## config.mk

```make
export PLATFORM = asap7
export DESIGN_NAME = colocar_bombas_param
export DESIGN_NICKNAME = d
export VERILOG_FILES = /design/src/rtl/buscaminas_pkg.sv /design/src/rtl/detector_flanco.sv /design/src/rtl/colocar_bombas_param.sv
export SDC_FILE = /design/constraint.sdc
export NUM_CORES = 1
export LEC_CHECK = 0
export BUFFER_PORTS_ARGS = -buffer_cell BUFx2_ASAP7_75t_R
export CAP_MARGIN = 25
export CORE_MARGIN = 1.2
export CORE_UTILIZATION = 45
export CORNER = TC
export DETAILED_ROUTE_END_ITERATION = 6
export PLACE_DENSITY = 0.64
export SKIP_LAST_GASP = 1
export SLEW_MARGIN = 25
export SYNTH_ARGS = -nofsm -noshare
export SYNTH_HDL_FRONTEND = slang
export SYNTH_HIERARCHICAL = 1
export SYNTH_MINIMUM_KEEP_SIZE = 0
export SYNTH_SLANG_ARGS = --single-unit
```

## constraint.sdc

```tcl
# times in ps, capacitances in fF
create_clock -name clk -period 460 [get_ports clk]
set_clock_uncertainty 10 [all_clocks]
set_input_delay 46 -clock clk [delete_from_list [all_inputs] [get_ports clk]]
set_output_delay 46 -clock clk [all_outputs]
set_load 0.5 [all_outputs]
```

## src/rtl/buscaminas_pkg.sv

```systemverilog
// Shared types and constants for the minesweeper game blocks.
package buscaminas_pkg;

  localparam int unsigned FILAS_DEF      = 8;
  localparam int unsigned COLS_DEF       = 8;
  localparam int unsigned MAX_BOMBAS_DEF = 10;
  localparam int unsigned LFSR_W         = 16;

  // Feedback taps 16,14,13,11 (bits 15,13,12,10) of a maximal-length Fibonacci LFSR
  localparam logic [LFSR_W-1:0] LFSR_TAPS = 16'hB400;

  typedef enum logic [1:0] {
    ESPERA    = 2'd0,
    ALEATORIO = 2'd1,
    HECHO     = 2'd2
  } estado_t;

  // One LFSR step: shift left, feedback enters at bit 0
  function automatic logic [LFSR_W-1:0] lfsr_siguiente(input logic [LFSR_W-1:0] s);
    return {s[LFSR_W-2:0], ^(s & LFSR_TAPS)};
  endfunction

endpackage

```

## src/rtl/detector_flanco.sv

```systemverilog
// Push-button synchroniser with rising-edge detection.
// After reset the button must be seen released before any edge counts,
// so a button held through reset never produces an action.
module detector_flanco (
  input  logic clk,
  input  logic rst_n,
  input  logic boton_i,
  output logic pulso_c_o
);

  logic sinc1_q, sinc2_q, previo_q, muestreado_q, armado_q;

  // Two-flop synchroniser, edge register and release-arming flops
  always_ff @(posedge clk or negedge rst_n) begin
    if (!rst_n) begin
      sinc1_q      <= 1'b0;
      sinc2_q      <= 1'b0;
      previo_q     <= 1'b0;
      muestreado_q <= 1'b0;
      armado_q     <= 1'b0;
    end else begin
      sinc1_q      <= boton_i;
      sinc2_q      <= sinc1_q;
      previo_q     <= sinc2_q;
      muestreado_q <= 1'b1;
      armado_q     <= armado_q | (muestreado_q & ~sinc1_q);
    end
  end

  // Single-cycle pulse on a synchronised rising edge
  assign pulso_c_o = sinc2_q & ~previo_q & armado_q;

endmodule

```

## src/rtl/colocar_bombas_param.sv

```systemverilog
// Bomb placement: manual place/remove via push-button and LFSR-driven random fill.
module colocar_bombas_param
  import buscaminas_pkg::*;
#(
  parameter int unsigned        FILAS        = FILAS_DEF,
  parameter int unsigned        COLS         = COLS_DEF,
  parameter int unsigned        MAX_BOMBAS   = MAX_BOMBAS_DEF,
  parameter logic [LFSR_W-1:0]  LFSR_SEMILLA = 16'hACE1
) (
  input  logic                                clk,
  input  logic                                rst_n,
  input  logic [$clog2(FILAS)-1:0]            fila,
  input  logic [$clog2(COLS)-1:0]             col,
  input  logic                                button_bomba,
  input  logic                                modo_quitar,
  input  logic                                inicio_aleatorio,
  input  logic [$clog2(MAX_BOMBAS+1)-1:0]     num_bombas,
  output logic [FILAS-1:0][COLS-1:0]          matriz_salida,
  output logic [$clog2(FILAS*COLS+1)-1:0]     cuenta_bombas,
  output logic                                ocupado,
  output logic                                duplicado,
  output logic                                lleno
);

  localparam int unsigned FW = $clog2(FILAS);
  localparam int unsigned CW = $clog2(COLS);
  localparam int unsigned NW = $clog2(MAX_BOMBAS + 1);
  localparam int unsigned KW = $clog2(FILAS * COLS + 1);

  estado_t                  estado_q, estado_d;
  logic [FILAS-1:0][COLS-1:0] matriz_q, matriz_d;
  logic [KW-1:0]            cuenta_q, cuenta_d;
  logic [NW-1:0]            objetivo_q, objetivo_d;
  logic                     dup_q, dup_d;
  logic                     lleno_q, lleno_d;
  logic                     ocupado_q, ocupado_d;
  logic [LFSR_W-1:0]        lfsr_q;
  logic                     inicio_prev_q;

  logic                     pulso_boton_c;
  logic                     ini_flanco_c;
  logic                     accion_manual_c;
  logic                     manual_en_rango_c;
  logic [FW-1:0]            cand_fila_c;
  logic [CW-1:0]            cand_col_c;
  logic                     cand_valida_c;
  logic                     objetivo_alcanzado_c;

  detector_flanco u_det_boton (
    .clk       (clk),
    .rst_n     (rst_n),
    .boton_i   (button_bomba),
    .pulso_c_o (pulso_boton_c)
  );

  // Event decoding shared by the FSM and the datapath
  always_comb begin
    ini_flanco_c         = inicio_aleatorio & ~inicio_prev_q & (estado_q == ESPERA);
    accion_manual_c      = pulso_boton_c & ~ini_flanco_c & (estado_q != ALEATORIO);
    manual_en_rango_c    = (32'(fila) < FILAS) && (32'(col) < COLS);
    cand_fila_c          = lfsr_q[FW-1:0];
    cand_col_c           = lfsr_q[FW+CW-1:FW];
    cand_valida_c        = (32'(cand_fila_c) < FILAS) && (32'(cand_col_c) < COLS);
    objetivo_alcanzado_c = (cuenta_q == KW'(objetivo_q));
  end

  // FSM state register
  always_ff @(posedge clk or negedge rst_n) begin
    if (!rst_n) estado_q <= ESPERA;
    else        estado_q <= estado_d;
  end

  // FSM next-state logic
  always_comb begin
    estado_d = estado_q;
    unique case (estado_q)
      ESPERA:    if (ini_flanco_c) estado_d = ALEATORIO;
      ALEATORIO: if (objetivo_alcanzado_c) estado_d = HECHO;
      HECHO:     estado_d = ESPERA;
      default:   estado_d = ESPERA;
    endcase
  end

  // FSM outputs and bomb-map datapath next values
  always_comb begin
    matriz_d   = matriz_q;
    cuenta_d   = cuenta_q;
    objetivo_d = objetivo_q;
    dup_d      = 1'b0;
    if (ini_flanco_c) begin
      matriz_d   = '0;
      cuenta_d   = '0;
      objetivo_d = (num_bombas > NW'(MAX_BOMBAS)) ? NW'(MAX_BOMBAS) : num_bombas;
    end else if (estado_q == ALEATORIO) begin
      if (!objetivo_alcanzado_c && cand_valida_c && !matriz_q[cand_fila_c][cand_col_c]) begin
        matriz_d[cand_fila_c][cand_col_c] = 1'b1;
        cuenta_d = cuenta_q + KW'(1);
      end
    end else if (accion_manual_c && manual_en_rango_c) begin
      if (!modo_quitar) begin
        // A full board swallows place requests silently
        if (!lleno_q) begin
          if (matriz_q[fila][col]) begin
            dup_d = 1'b1;
          end else begin
            matriz_d[fila][col] = 1'b1;
            cuenta_d = cuenta_q + KW'(1);
          end
        end
      end else begin
        if (matriz_q[fila][col]) begin
          matriz_d[fila][col] = 1'b0;
          cuenta_d = cuenta_q - KW'(1);
        end else begin
          dup_d = 1'b1;
        end
      end
    end
    lleno_d   = (cuenta_d == KW'(MAX_BOMBAS));
    ocupado_d = (estado_d == ALEATORIO);
  end

  // Datapath and registered outputs
  always_ff @(posedge clk or negedge rst_n) begin
    if (!rst_n) begin
      matriz_q   <= '0;
      cuenta_q   <= '0;
      objetivo_q <= '0;
      dup_q      <= 1'b0;
      lleno_q    <= 1'b0;
      ocupado_q  <= 1'b0;
    end else begin
      matriz_q   <= matriz_d;
      cuenta_q   <= cuenta_d;
      objetivo_q <= objetivo_d;
      dup_q      <= dup_d;
      lleno_q    <= lleno_d;
      ocupado_q  <= ocupado_d;
    end
  end

  // Free-running LFSR and random-start edge register
  always_ff @(posedge clk or negedge rst_n) begin
    if (!rst_n) begin
      lfsr_q        <= LFSR_SEMILLA;
      inicio_prev_q <= 1'b0;
    end else begin
      lfsr_q        <= lfsr_siguiente(lfsr_q);
      inicio_prev_q <= inicio_aleatorio;
    end
  end

  assign matriz_salida = matriz_q;
  assign cuenta_bombas = cuenta_q;
  assign ocupado       = ocupado_q;
  assign duplicado     = dup_q;
  assign lleno         = lleno_q;

endmodule

```

### Word-level counts from Yosys, hierarchy flattened

Index checks and enable logic that the tools add are counted.

* $add $sub $neg: 2
* order comparisons: 9
* eq/ne operators: 9
* mux-type cells: 43
* bitwise gates (word level): 16
* reduce and logical (&&, ||, !) cells: 11

Operators by type and width (count)
* $mux 64: 8
* $or 64x64->64: 2
* $and 64x64->64: 1
* $not 64->64: 1
* $mux 7: 8
* $bmux 8 s3: 2
* $demux 8 s3: 2
* $mux 8: 4
* $lt 3x4->1 const B: 4
* $reduce_xor 16->1: 1
* $ge 3x1->1 const B: 4
* $mux 1: 11
* $add 7x1->7 const B: 1
* $and 1x1->1: 7
* $eq 7x4->1: 1
* $eq 7x4->1 const B: 1
* $sub 7x1->7 const B: 1
* $bmux 1 s3: 2
* $demux 1 s3: 2
* $logic_and 1x1->1: 5
* $reduce_and 5->1: 1
* $eq 2x1->1 const B: 2
* $gt 4x4->1 const B: 1
* $mux 2: 2
* other kinds (12): 16

* register bits after elaboration: 102
* logic and storage cells: 111

### Depth between registers and ports, before layout

* depth in word-level cells: 13
* gate-level depth with buffers: 15
* gate-level depth less buffers: 10

### Modules after synthesis

Netlist, hierarchy kept.

By module, submodules not included
* colocar_bombas_param: times used 1, cells each 981, area an instance 119.046 um^2, seq. area each 36.392 um^2
* detector_flanco: times used 1, cells each 11, area an instance 2.449 um^2, seq. area each 1.895 um^2

### Worst setup path before layout

No wires, ideal clock.

* path kind: register to register
* start: register lfsr_q[2]
* end: register matriz_q, in the netlist matriz_salida[20]
* arrival: 427.4 ps
* path slack: 3.6 ps
* cell stages (with the launch flop): 14
* buffers on the path: 4
* clock period less this slack: 456.4 ps
* path through: DFFASRHQNx1 > BUFx2 > BUFx2 > AND2x2 > AOI22x1 > AOI21x1 > OR5x1 > OR4x1 > AND3x1 > BUFx6f > BUFx6f > AO21x1 > AOI21x1 > OA21x2

* longest elaborated chain between the ends: 8

Ends and longest elaborated chain
* start: declaration: RTL line colocar_bombas_param.sv:37 `logic [LFSR_W-1:0] lfsr_q;`
* start signal: assignment: RTL line colocar_bombas_param.sv:148 `lfsr_q <= lfsr_siguiente(lfsr_q);`
* $bmux 8 s3 (tied with other cells): RTL line colocar_bombas_param.sv:95 `if (!objetivo_alcanzado_c && cand_valida_c && !matriz_q[cand_fila_c][cand_col_c]) begin`
* $mux 8 (not written as such) or $logic_and 1x1->1 (tied branches): RTL line colocar_bombas_param.sv:95, colocar_bombas_param.sv:96
* $bmux 1 s3 or $mux 8 (tied branches): RTL line colocar_bombas_param.sv:95, colocar_bombas_param.sv:96
* $mux 1 (not written as such) or $demux 8 s3 (tied branches): RTL line colocar_bombas_param.sv:95, colocar_bombas_param.sv:96
* $logic_not 1->1 or $or 64x64->64 (tied branches)
* $logic_and 1x1->1 or $mux 64 (tied branches): RTL line colocar_bombas_param.sv:95
* $ne 3x2->1 (no source line) or $mux 64 (tied branches)
* $reduce_and 5->1 (no source line) or $mux 64 (tied branches)
* end signal: assignment: RTL line colocar_bombas_param.sv:133 `matriz_q <= matriz_d;`
* end: declaration: RTL line colocar_bombas_param.sv:31 `logic [FILAS-1:0][COLS-1:0] matriz_q, matriz_d;`

Several ways; a longest one is shown, not always the timed one. The select of a mux whose other input is x is not followed.
A chain may end at the register's enable or synchronous reset.

### Worst setup path in the final report

* start: register lfsr_q[0]
* end: register matriz_q, in the netlist matriz_salida[57]

The elaborated chain is that of the path after synthesis.

==> impl_metrics.py <==
metrics = {
    "timing": {
        "finalWorstSetupSlack_ps": -4.09,
        "drv_slew": 0,
        "tightest_slew_ps": 139,
        "finalHoldViolations": 0,
        "grt_setup_unrepaired": "true",
        "whs_ps": 5.88,
        "slew_headroom_pct": 56.5,
        "finalCriticalPeriod_ps": 464,
        "period_share_pct": 101,
        "max_freq_mhz": 2150,
        "finalSetupViolations": 42,
    },
    "power_and_ir_drop": {
        "leakagePower_nw": 142,
        "peakVddDrop_mv": 5.63,
        "power_density_nw_per_um2": 7220,
    },
    "worst_setup_path": {
        "crit_path_start_kind": "register",
        "end_kind": "register",
        "crit_chain": "BUFx6f, BUFx6f, OR2x2, OR3x1, AND5x2, AOI21x1, OR5x1, OR4x1, AND3x4, BUFx12f, BUFx6f, AO21x1, AOI221x1",
        "critPathArrivalTime_ps": 503,
        "path_delay_family": "simple AND/OR/NAND/NOR gates",
        "critPathBufInv": 4,
        "path_class": "reg -> reg",
        "slowest_stage": "DFFASRHQNx1",
        "slowest_delay_ps": 65,
        "critPathMaxFanout": 8,
        "path_common_cell": "BUFx6f",
        "cp_data_required_time_ps": 499,
    },
    "die": {
        "coreArea_sq_um": 265,
        "die_width_um": 18.8,
        "start_util_pct": 45.8,
        "ios": 89,
        "rows": 60,
        "design.die.area_sq_um": 355,
        "die_h_um": 18.8,
    },
    "drt": {
        "drc": 0,
        "drt-initial-drc-count": 370,
        "viasPerCell": 8.08,
        "num_vias": 11379,
        "postRouteAntennaNets": 0,
        "wl_per_cell_um": 2.82,
        "wirelength_um": 3970,
        "dr.pass1.iters": 4,
    },
    "synthesis": {
        "async_flop_share_pct": 100,
        "synth_most_common_cell": "OR3x1",
        "ys_seq_area_share_pct": 31.5,
        "ys_warn_count": 33,
        "syn_area_sq_um": 121,
        "synth_area_leaders": "DFFASRHQNx1, OR3x1, OA21x2",
        "yosys.area.top_type": "DFFASRHQNx1",
        "synth-seq-cells": 101,
        "syn_avg_cell_area_sq_um": 0.122,
        "synth_ff_type": "DFFASRHQNx1",
        "ys_types": 42,
        "synth_top_area_share_pct": 31.5,
        "synthCells": 992,
        "yosys-top-cells-count": "OR3x1, INVx1, DFFASRHQNx1",
    },
    "cells_and_area": {
        "fill_cells": 1531,
        "drive_above_1_share_pct": 37.2,
        "diodes": 0,
        "layoutNonFillerInstCount": 1409,
        "syn2layout_area_growth_pct": 23.3,
        "nets": 1299,
    },
    "placed_design": {
        "port-buffer-count": 88,
        "dp_cells": 1356,
        "hpwl_um": 2910,
        "pre_cts_slack_ps": -15.3,
        "gp_congestion": 0.617,
    },
    "cts": {
        "clk-insertion-delay-late_ps": 73,
        "h-tree-depth": 3,
        "cts_tree": "done",
        "root_buffer": "BUFx4",
        "path_clk_slew_ps": 37,
        "cts_made_buffers": 9,
        "clk_path_buf_depth": 2,
        "cts.sinks": 101,
    },
    "grt": {
        "grt_start_max_net_pins": 66,
        "grt_pass1_wl_um": 5730,
        "first_global_vias": 9634,
        "grt_use_total_pct": 12.9,
        "overflow": 0,
    },
    "run_status": {
        "outcome": "finished with violations",
        "failed_checks": "negative setup slack",
    },
    "min_path": {
        "hp-class": "in -> async",
    },
    "job": {
        "maxCapViolCount": 0,
    },
}
==> registers in the layout (all words and copies together) (netlist names), 2 cells and up <==
| signal | cells |
|---|---|
| objetivo_q | 4 |
| matriz_salida | 64 |
| lfsr_q | 16 |
| estado_q | 2 |
| cuenta_bombas | 7 |
==> tightest hold or removal path: stages <==
cell and delay (ps):
BUFx2 13, BUFx2 16, BUFx3 39
==> final cells by class <==
type	count	area, sq um	share of cell area, %
inverter	111	4.94	3.30
multi-input combinational	695	71.6	47.8
clock inverter	7	1.44	0.964
clock buffer	9	0.919	0.613
tie	102	4.46	2.98
tap	120	3.50	2.34
sequential	101	38.3	25.6
timing repair buffer	264	24.6	16.4
==> through the flow <==
step	total power [W]	TNS (ps)	util, %	area, sq um
after floorplan	0.000714	0	-	126
after global placement	0.000857	-90.5	53.8	142
after detailed placement	0.000858	-167	53.8	142
after CTS	0.00103	0	55.5	147
after global routing	0.00111	-555	56.5	150
final	0.00108	-80.6	56.5	150
==> kinds of logic (layout without fill, tap and decap cells) <==
logic type / Yosys count / count (layout) / share of synthesized area, %
and+or+nand+nor: 357 / 357 / 26.7
AOI/OAI and AO/OA: 328 / 328 / 30.5
buffers and inverters: 194 / 391 / 9.84
DFF: 101 / 101 / 31.5
xor gates and xnor gates: 10 / 10 / 1.32
other: 2 / 102 / 0.0720
==> final timing paths <==
path	from	to	slack, ps	depth (start not counted)
max reg2reg	lfsr_q[0]$_DFF_PN1_	matriz_salida[57]$_DFFE_PN0P_	-4	13
min in group clk	num_bombas[2]	objetivo_q[2]$_DFFE_PN0P_	7	5
min	rst_n	lfsr_q[9]$_DFF_PN0_	6	3
max in group asynchronous	rst_n	matriz_salida[57]$_DFFE_PN0P_	346	4
min reg2reg	lfsr_q[7]$_DFF_PN1_	lfsr_q[8]$_DFF_PN0_	35	1
max	lfsr_q[0]$_DFF_PN1_	matriz_salida[57]$_DFFE_PN0P_	-4	13
==> timing repair <==
item / in CTS / in global routing
cloned: 2 / 4
pin swaps: 5 / 27
hold buffers: 15 / 0
endpoints found under the hold margin: 38 / 0
setup endpoints to repair: 41 / 50
setup buffers: 7 / 11
gates resized for setup: 9 / 26
==> layout by cell type (no fill, tap or decap), drive strengths merged <==
cell	instances
NOR2	22
NAND3	2
AOI211	1
OR5	3
CKINVDC	3
OA21	76
OA22	5
AO221	2
AOI221	15
OR4	24
OA211	55
OAI21	27
TIEHI	102
AND5	3
AO31	4
BUF	273
DFFASRHQN	101
XOR2	1
AO22	2
OR2	10
AO21	87
NOR3	4
AND4	7
AOI22	4
OR3	156
NAND2	73
AO32	4
AND3	25
XNOR2	9
AND2	28
INV	115
OAI22	3
OA31	2
AOI21	41
==> power by group <==
group          total (W)  leakage [nW]  switching (W)  internal, W
combinational   0.000648           125       0.000348     0.000299
sequential      0.000271          14.9      0.0000405     0.000231
clock           0.000162          2.26       0.000113    0.0000486
total            0.00108           142       0.000502     0.000579
==> layer usage <==
metal	vias up	part of all wire [%]	track usage (%)	wire length [um]
M2	6276	35	31.2	1390
M3	1008	49	25.8	1950
M4	115	14	3.30	545
M7	-	0	0	0
M1	3978	-	-	-
M6	0	0	0	0
M5	2	2.3	2.26	91
Note: power is estimated with default switching activity, not from simulation.
